`src/rtl/bcd_seg_pkg.sv`:
```
// Shared scan-state encoding and active-low 7-segment patterns (bit order g..a)
// for the bcd_seg_scan display stage.
package bcd_seg_pkg;

   typedef enum logic [1:0] {
      UNITS_ON = 2'd0,
      GAP0     = 2'd1,
      TENS_ON  = 2'd2,
      GAP1     = 2'd3
   } scan_state_t;

   localparam logic [6:0] SEG_0     = 7'h40;
   localparam logic [6:0] SEG_1     = 7'h79;
   localparam logic [6:0] SEG_2     = 7'h24;
   localparam logic [6:0] SEG_3     = 7'h30;
   localparam logic [6:0] SEG_4     = 7'h19;
   localparam logic [6:0] SEG_5     = 7'h12;
   localparam logic [6:0] SEG_6     = 7'h02;
   localparam logic [6:0] SEG_7     = 7'h78;
   localparam logic [6:0] SEG_8     = 7'h00;
   localparam logic [6:0] SEG_9     = 7'h10;
   localparam logic [6:0] SEG_DASH  = 7'h3F;
   localparam logic [6:0] SEG_BLANK = 7'h7F;

   localparam logic [1:0] AN_OFF   = 2'b11;
   localparam logic [1:0] AN_UNITS = 2'b10;
   localparam logic [1:0] AN_TENS  = 2'b01;

endpackage

```
`src/rtl/bcd_to_seg7.sv`:
```
// Combinational BCD to active-low 7-segment decoder; codes 10..15 show a dash.
module bcd_to_seg7
   import bcd_seg_pkg::*;
(
   input  logic [3:0] bcd,
   output logic [6:0] seg
);

   always_comb begin
      seg = SEG_DASH;
      case (bcd)
         4'd0:    seg = SEG_0;
         4'd1:    seg = SEG_1;
         4'd2:    seg = SEG_2;
         4'd3:    seg = SEG_3;
         4'd4:    seg = SEG_4;
         4'd5:    seg = SEG_5;
         4'd6:    seg = SEG_6;
         4'd7:    seg = SEG_7;
         4'd8:    seg = SEG_8;
         4'd9:    seg = SEG_9;
         default: seg = SEG_DASH;
      endcase
   end

endmodule

```
`src/rtl/bcd_seg_scan.sv`:
```
// Two-digit multiplexed common-anode display with a one-deep pending buffer
// committed at frame start. Optional macro: LEADING_ZERO_BLANK_EN.
module bcd_seg_scan
   import bcd_seg_pkg::*;
#(
   parameter int ON_CYCLES  = 50000,
   parameter int GAP_CYCLES = 1000
) (
   input  logic       clk,
   input  logic       rst_n,
   input  logic       in_valid,
   input  logic [3:0] in_tens,
   input  logic [3:0] in_units,
   input  logic       in_cout,
   output logic       in_ready,
   output logic [6:0] seg_n,
   output logic       dp_n,
   output logic [1:0] an_n,
   output logic       err
);

   localparam int MAX_LEN = (ON_CYCLES > GAP_CYCLES) ? ON_CYCLES : GAP_CYCLES;
   localparam int CW      = (MAX_LEN > 1) ? $clog2(MAX_LEN) : 1;
   localparam logic [CW-1:0] ON_LAST  = CW'(ON_CYCLES - 1);
   localparam logic [CW-1:0] GAP_LAST = CW'(GAP_CYCLES - 1);

   scan_state_t   state, state_next;
   logic [CW-1:0] cnt, cnt_next;
   logic          last;

   logic [3:0] pend_tens, pend_units;
   logic       pend_cout, full, full_next;
   logic [3:0] com_tens, com_units, com_tens_next, com_units_next;
   logic       com_cout, com_cout_next;
   logic       accept, commit, blank_tens;

   logic [3:0] dec_in;
   logic [6:0] dec_seg;
   logic [6:0] seg_d;
   logic [1:0] an_d;
   logic       dp_d, err_d;

   always_ff @(posedge clk or negedge rst_n) begin
      if (!rst_n) begin
         state <= GAP1;
         cnt   <= '0;
      end else begin
         state <= state_next;
         cnt   <= cnt_next;
      end
   end

   always_comb begin
      state_next = state;
      last       = (state == UNITS_ON || state == TENS_ON) ? (cnt == ON_LAST)
                                                           : (cnt == GAP_LAST);
      cnt_next   = last ? '0 : cnt + 1'b1;
      if (last) begin
         case (state)
            UNITS_ON: state_next = GAP0;
            GAP0:     state_next = TENS_ON;
            TENS_ON:  state_next = GAP1;
            default:  state_next = UNITS_ON;
         endcase
      end
   end

   // Pending is only swapped into the committed set at the frame boundary.
   always_comb begin
      accept         = in_valid && in_ready;
      commit         = full && (state == GAP1) && (state_next == UNITS_ON);
      full_next      = commit ? 1'b0 : (accept ? 1'b1 : full);
      com_tens_next  = commit ? pend_tens  : com_tens;
      com_units_next = commit ? pend_units : com_units;
      com_cout_next  = commit ? pend_cout  : com_cout;
   end

   always_ff @(posedge clk or negedge rst_n) begin
      if (!rst_n) begin
         pend_tens  <= '0;
         pend_units <= '0;
         pend_cout  <= 1'b0;
         full       <= 1'b0;
         com_tens   <= '0;
         com_units  <= '0;
         com_cout   <= 1'b0;
      end else begin
         if (accept) begin
            pend_tens  <= in_tens;
            pend_units <= in_units;
            pend_cout  <= in_cout;
         end
         full      <= full_next;
         com_tens  <= com_tens_next;
         com_units <= com_units_next;
         com_cout  <= com_cout_next;
      end
   end

`ifdef LEADING_ZERO_BLANK_EN
   assign blank_tens = (com_tens_next == 4'd0) && !com_cout_next;
`else
   assign blank_tens = 1'b0;
`endif

   assign dec_in = (state_next == TENS_ON) ? com_tens_next : com_units_next;

   bcd_to_seg7 u_dec (
      .bcd (dec_in),
      .seg (dec_seg)
   );

   // Outputs are decoded from the upcoming state so they switch with it.
   always_comb begin
      seg_d = SEG_BLANK;
      an_d  = AN_OFF;
      dp_d  = 1'b1;
      err_d = (com_tens_next > 4'd9) || (com_units_next > 4'd9);
      case (state_next)
         UNITS_ON: begin
            seg_d = dec_seg;
            an_d  = AN_UNITS;
         end
         TENS_ON: begin
            if (!blank_tens) begin
               seg_d = dec_seg;
               an_d  = AN_TENS;
               dp_d  = ~com_cout_next;
            end
         end
         default: begin
            seg_d = SEG_BLANK;
            an_d  = AN_OFF;
         end
      endcase
   end

   always_ff @(posedge clk or negedge rst_n) begin
      if (!rst_n) begin
         seg_n    <= SEG_BLANK;
         an_n     <= AN_OFF;
         dp_n     <= 1'b1;
         err      <= 1'b0;
         in_ready <= 1'b1;
      end else begin
         seg_n    <= seg_d;
         an_n     <= an_d;
         dp_n     <= dp_d;
         err      <= err_d;
         in_ready <= ~full_next;
      end
   end

endmodule

```
`config.mk`:
```
export PLATFORM = asap7
export DESIGN_NAME = bcd_seg_scan
export DESIGN_NICKNAME = d
export VERILOG_FILES = /design/src/rtl/bcd_seg_pkg.sv /design/src/rtl/bcd_to_seg7.sv /design/src/rtl/bcd_seg_scan.sv
export SDC_FILE = /design/constraint.sdc
export NUM_CORES = 1
export LEC_CHECK = 0
export BUFFER_PORTS_ARGS = -buffer_cell BUFx2_ASAP7_75t_R
export CAP_MARGIN = 0
export CORE_MARGIN = 1.5
export CORE_UTILIZATION = 55
export CORNER = TC
export CTS_CLUSTER_DIAMETER = 8
export DETAILED_ROUTE_END_ITERATION = 16
export MAX_ROUTING_LAYER = M5
export PLACE_DENSITY = 0.76
export SYNTH_ARGS = -nofsm -noshare
export SYNTH_HDL_FRONTEND = slang
export SYNTH_SLANG_ARGS = --single-unit
```
`constraint.sdc`:
```
# times in ps, capacitances in fF
create_clock -name clk -period 670 [get_ports clk]
set_input_delay 100.5 -clock clk [delete_from_list [all_inputs] [get_ports clk]]
set_output_delay 100.5 -clock clk [all_outputs]
set_load 3 [all_outputs]
```
==> run_results.csv, run 1 <==
group,metric,value,unit
yosys,synth_ff_type,"DFFASRHQNx1",
yosys,ys_async_sr_fraction,100,%
drt,first_iter_violations,44,
placed_design,port_buffers,23,
floorplan,rows,29,
clock_network,postCtsSetupRepairBufs,0,
setup_path,arrival,513,ps
power,p_leak,0.0328,µW
power,ir_drop,942,µV
yosys,synth_cell_type_count,29,
floorplan,dieWidth,11.1,µm
yosys,netlist_area,36.3,µm²
cells_and_area,area_growth,15.9,%
setup_path,critPathLaunch,"state[0]$_DFF_PN1_",
placed_design,place.gp.congestion,0.565,
timing,max_freq,2110,MHz
global_route,grt_pass1_wl,941,µm
timing,worst_pin_slew,240,ps
timing,max-slew-margin-rel,25.1,%
timing,slew_violations,0,
timing,hold_viol_final,0,
yosys,yosys_warnings,1,
timing,setup_viol,0,
clock_network,cts_resized,0,
worst_hold_path,min_from,"in_tens[3]",
yosys,synth_fa_ha_area_share,0,%
yosys,netlist_instances,238,
yosys,yosys.area_share.simple,25.7,%
yosys,synth-xor-area-share,3.09,%
drt,drc,0,
cells_and_area,num-fill-cells,339,
worst_hold_path,hold_path_class,"in -> reg",
drt,drt-vias-per-instance,6.16,
yosys,yosysTopAreaCell,"DFFASRHQNx1",
floorplan,initial_core_util,57.2,%
yosys,synth_top_area_share,51.2,%
setup_path,path_class,"reg -> reg",
drt,routedWlPerCell,1.50,µm
cells_and_area,final_core_util,66.3,%
worst_hold_path,min_path_cells,2,
clock_network,cts_hold_buffers,0,
timing,fin_setup_tns,0,ps
status,status,"finished clean",
timing,fin_crit,473,ps
yosys,synth-compound-area-share,15.4,%
setup_path,ff2ff_path_depth,10,
cells_and_area,final_area,42.1,µm²
clock_network,clk_latency,57,ps
worst_hold_path,hold_end,"pend_tens[3]$_DFFE_PN0P_",
power,p_total,101,µW
power,power.density,2410,nW/µm²
drt,wirelength,555,µm
cells_and_area,seqCellArea,18.6,µm²
clock_network,clk_pin_slew,46,ps
global_route,grt_max_degree,50,
yosys,syn_area_per_cell,0.153,µm²
floorplan,die_area,124,µm²
setup_path,regToRegSetupSlack,197,ps
cells_and_area,multi_input_area,16.0,µm²
placed_design,hpwl,420,µm
clock_network,cts_root_buffer,"BUFx2",
drt,first_pass_iters,3,
drt,vias,2280,
floorplan,ios,24,
yosys,ys_ff_latch,49,
clock_network,cts_buffers,5,
global_route,grt-ovfl-total,0,
setup_path,worst-path-max-fanout,12,
timing,rsz0062_at_grt,"no",
yosys,synth_area_leaders,"DFFASRHQNx1 (51%), AND2x2 (5.1%), NAND2x1 (4.3%)",
setup_path,reg2reg_from,"state[0]$_DFF_PN1_",
global_route,grt_pass1_vias,2089,
clock_network,cts_tree,"built",
drt,postRouteAntennaNets,0,
setup_path,endpoint_kind,"register",
floorplan,die_h,11.1,µm
setup_path,r2r_end,"seg_n[3]$_DFF_PN1_",
cells_and_area,fin_nets,323,
floorplan,core,63.4,µm²
setup_path,cp-start-kind,"register",
clock_network,htreeDepth,2,
cells_and_area,drive_above_1_share,25.3,%
yosys,synth_comb_area_leader,"simple AND/OR/NAND/NOR gates",
cells_and_area,num_antenna_cells,0,
setup_path,required,710,ps
clock_network,clockBufferDepth,2,
yosys,ys_seq_area_share,51.2,%
global_route,gr-usage-all-layers,7.45,%
placed_design,placed_cell_area,41.4,µm²
flow_run,cap_violations,0,
timing,fin_crit_sh,70.7,%
timing,clock_skew,6.83,ps
clock_network,cts.sinks,49,
## synth_stat cells, drive strengths merged (2+ instances only)
master / number
DFFASRHQN: 49
INV: 27
AND2: 22
NAND2: 18
AO21: 16
NOR2: 15
OR3: 15
OAI21: 10
OA21: 9
AND3: 8
NOR3: 6
AND4: 5
BUF: 5
OR2: 5
OR4: 5
XNOR2: 5
AOI21: 4
AO22: 3
AO221: 2
AOI211: 2
OA211: 2
XOR2: 2
## placed cells by master (no fill, tap or decap), types with 2 or more instances in the layout
cell type / Yosys / final
AND4x1: 5 / 5
AND2x2: 21 / 21
OR2x2: 5 / 5
XNOR2x2: 5 / 5
OAI21x1: 10 / 10
OA21x2: 9 / 9
DFFASRHQNx1: 49 / 49
AO21x1: 16 / 16
AO22x1: 3 / 3
XOR2x2: 2 / 2
OR3x1: 15 / 15
INVx1: 26 / 26
NOR2x1: 15 / 15
BUFx2: 4 / 28
NOR3x1: 6 / 6
TIEHIx1: 1 / 49
AO221x1: 2 / 2
OA211x2: 2 / 2
OR4x1: 5 / 5
AND3x1: 7 / 7
AOI21x1: 4 / 4
NAND2x1: 18 / 18
AOI211x1: 2 / 2
## area by class of cell
class	count	share of cell area, %
flip-flops and latches	49	44.2
well taps	58	4.02
clock buffers	6	1.28
multi-input cells	156	38.1
inverters	27	2.95
tie cells	49	5.10
repair buffers	23	3.99
clock inverters	2	0.381
## flip-flops by register name, indices dropped and copies added (netlist names)
name	cells
com_units	4
state	2
pend_tens	4
err	1
pend_cout	1
cnt	16
full	1
com_cout	1
an_n	2
dp_n	1
seg_n	7
pend_units	4
com_tens	4
in_ready	1
## cells by family (layout without fill, tap and decap cells)
logic type,Yosys count,in the layout
AND/OR/NAND/NOR,99,99
AO/OA/AOI/OAI,50,50
flip-flops,49,49
buffers and inverters,32,58
XOR/XNOR,7,7
other,1,49
## through the flow
step / setup WS, ps / hold WS [ps] / std cells
2_1_floorplan: 257 / 51.3 / 286
3_3_place_gp: 211 / 53.0 / 362
3_5_place_dp: 204 / 53.6 / 362
4_1_cts: 197 / 52.8 / 370
5_1_grt: 173 / 49.9 / 370
6_report: 197 / 53.6 / 370
## how the worst max path moves through the flow
stage	to	slack, ps	cells past startpoint
3_5_place_dp	seg_n[3]$_DFF_PN1_	204	10
5_1_grt	seg_n[3]$_DFF_PN1_	173	10
3_3_place_gp	seg_n[3]$_DFF_PN1_	211	10
6_report	seg_n[3]$_DFF_PN1_	197	10
4_1_cts	seg_n[3]$_DFF_PN1_	197	10
2_1_floorplan	cnt[14]$_DFF_PN0_	257	9
## metal layers
metal,routed length [µm],vias to the layer above,GRT usage (%),part of all wire [%]
M5,11,0,1.41,2.0
M7,0,-,-,0
M1,-,889,-,-
M4,37,14,1.82,6.7
M2,245,1291,13.9,44
M6,0,0,-,0
M3,261,86,10.9,47
## where the power goes
group	switching (µW)	internal, µW	total (µW)
Sequential	0	54.9	54.9
Clock	27.8	14.0	41.8
Combinational	3.89	0.842	4.75
## critical path, stage by stage (launching register included)
cell         delay, ps
DFFASRHQNx1         88
INVx1               33
AND4x1              41
OAI21x1             14
AO21x1              56
AO22x1              77
INVx5               29
AOI211x1            23
NOR2x1              41
AO21x1              27
AO221x1             25
Note: power is estimated with default switching activity, not from simulation.
==> inputs of run 2 (changes only) <==
Clock period 670 ps to 450 ps, I/O delays scaled along.
==> run 2 against run 1 <==
Net effect: clock power is 46% higher; clock skew is 0.14 ps lower; final cell count is 1.9% higher; largest power group unchanged.
==> run_results.csv, run 2 (synthesis gave the netlist of run 1 again) <==
group,metric,value,unit
clock_network,cts_resized,0,
setup_path,r2r_end,"cnt[14]$_DFF_PN0_",
timing,fin_setup_tns,0,ps
drt,first_pass_iters,2,
setup_path,endpoint_kind,"register",
placed_design,place.gp.congestion,0.569,
setup_path,reg2reg_from,"cnt[1]$_DFF_PN0_",
worst_hold_path,min_from,"in_units[1]",
flow_run,cap_violations,0,
floorplan,core,63.4,µm²
power,ir_drop,998,µV
power,p_total,150,µW
drt,postRouteAntennaNets,0,
power,switching_share,30.1,%
power,p_int,105,µW
timing,slew_violations,0,
clock_network,postCtsSetupRepairBufs,0,
setup_path,path_class,"reg -> reg",
drt,routedWlPerCell,1.46,µm
floorplan,die_area,124,µm²
global_route,grt_pass1_vias,2167,
timing,rsz0062_at_grt,"no",
cells_and_area,reg_top3,"cnt: 16 flops, seg_n: 7 flops",
worst_hold_path,min_path_cells,2,
drt,vias,2278,
global_route,grt-ovfl-total,0,
drt,dr_wl_m4,42,µm
setup_path,worst-path-max-fanout,4,
floorplan,rows,29,
worst_hold_path,hold_end,"pend_units[1]$_DFFE_PN0P_",
clock_network,cts_tree,"built",
clock_network,clockBufferDepth,2,
setup_path,critical_path.cell_chain,"OR3x1 -> OR3x1 -> OR2x2 -> OR3x1 -> OR3x1 -> OR3x1 -> OR3x1 -> XOR2x2 -> AND2x4",
clock_network,cts_root_buffer,"BUFx2",
drt,m2_length,233,µm
drt,drc,0,
setup_path,crit_path_top_delay_cell,"DFFASRHQNx1",
timing,max_freq,2300,MHz
clock_network,cts_buffers,5,
clock_network,cts.sinks,49,
global_route,grt_max_degree,33,
drt,wl_m3,259,µm
global_route,gr-usage-all-layers,7.56,%
clock_network,htreeDepth,2,
placed_design,hpwl,424,µm
cells_and_area,largest_reg_flops,16,
setup_path,max_stage_delay,74,ps
timing,max-slew-margin-rel,47.7,%
drt,drt-vias-per-instance,6.04,
power,pwr-share-clk,40.8,%
global_route,grt_pass1_wl,946,µm
drt,first_iter_violations,26,
cells_and_area,area_growth,17.5,%
drt,wirelength,550,µm
cells_and_area,final_cell_mix,"DFFASRHQNx1 (49), TIEHIx1 (49), BUFx2 (29)",
timing,clock_skew,6.69,ps
placed_design,port_buffers,23,
cells_and_area,final_cells,377,
cells_and_area,drive_above_1_share,27.0,%
clock_network,cts_hold_buffers,0,
cells_and_area,top_register,"cnt",
clock_network,clk_latency,57,ps
floorplan,initial_core_util,57.2,%
setup_path,required,490,ps
setup_path,regToRegSetupSlack,15,ps
setup_path,cpMostUsedCell,"OR3x1",
timing,fin_crit,435,ps
setup_path,cp-start-kind,"register",
drt,maxUsedRoutingLayer,"M5",
floorplan,ios,24,
floorplan,die_h,11.1,µm
timing,fin_crit_sh,96.7,%
timing,hold_viol_final,0,
power,switchingPower,45.2,µW
timing,worst_pin_slew,167,ps
clock_network,clk_pin_slew,44,ps
cells_and_area,fin_nets,330,
cells_and_area,num_antenna_cells,0,
worst_hold_path,hold_path_class,"in -> reg",
power,power.density,3520,nW/µm²
power,p_seq_share,54.4,%
placed_design,dp_cells,367,
power,p_leak,0.0341,µW
setup_path,ff2ff_path_depth,9,
floorplan,dieWidth,11.1,µm
power,power_frac_comb,4.9,%
setup_path,arrival,475,ps
timing,setup_viol,0,
status,status,"finished clean",
[run 2: changes by cell type in the layout (fill, tap and decap cells not counted), sizes merged]
cell / delta
BUF: +8
INV: -1
[run 2: how the worst max path moves through the flow]
| stage | start | to | depth (start not counted) |
|---|---|---|---|
| after floorplan | cnt[0]$_DFF_PN0_ | cnt[14]$_DFF_PN0_ | 9 |
| after global placement | cnt[0]$_DFF_PN0_ | cnt[14]$_DFF_PN0_ | 9 |
| after detailed placement | cnt[0]$_DFF_PN0_ | cnt[14]$_DFF_PN0_ | 9 |
| after CTS | cnt[0]$_DFF_PN0_ | cnt[14]$_DFF_PN0_ | 9 |
| after global routing | cnt[1]$_DFF_PN0_ | cnt[14]$_DFF_PN0_ | 9 |
| final | cnt[1]$_DFF_PN0_ | cnt[14]$_DFF_PN0_ | 9 |
[run 2: layout make-up]
| type | instances | area [µm²] |
|---|---|---|
| clock inverter | 1 | 0.0729 |
| inverter | 27 | 1.24 |
| timing repair buffer | 30 | 2.29 |
| sequential | 49 | 18.6 |
| tap | 58 | 1.69 |
| clock buffer | 7 | 0.612 |
| multi-input combinational | 156 | 16.0 |
| fill | 359 | 20.8 |
| tie | 49 | 2.14 |
[run 2: per-layer routing]
layer  vias up  global-route usage (%)
M4          14                    1.40
M6           0                       -
M3         104                    11.0
M7           -                       -
M1         903                       -
M5           0                    1.98
M2        1257                    14.1
[run 2: critical path: cells and delay by family, from the launching register on]
kind          cells  cell delay, ps
xor+xnor          1              40
flops             1              74
simple gates      8             302
[run 2: per-stage QoR]
step / setup WS [ps] / hold WS [ps] / cell area, µm² / util, %
after floorplan: 36.6 / 40.8 / 38.4 / -
after global placement: 27.7 / 52.6 / 41.8 / 65.9
after detailed placement: 22.3 / 53.8 / 41.8 / 65.9
after CTS: 11.2 / 21.3 / 42.5 / 67.0
after global routing: 1.90 / 17.7 / 42.7 / 67.3
final: 15.0 / 23.1 / 42.7 / 67.3
[run 2: power groups by stage]
stage	Combinational [µW]	Sequential (µW)	Clock [µW]
floorplan	2.66	85.0	0
global placement	7.14	85.0	0
detailed placement	7.20	85.0	0
CTS	7.21	81.7	62.3
global route	8.01	81.6	66.0
finish	7.30	81.7	61.2
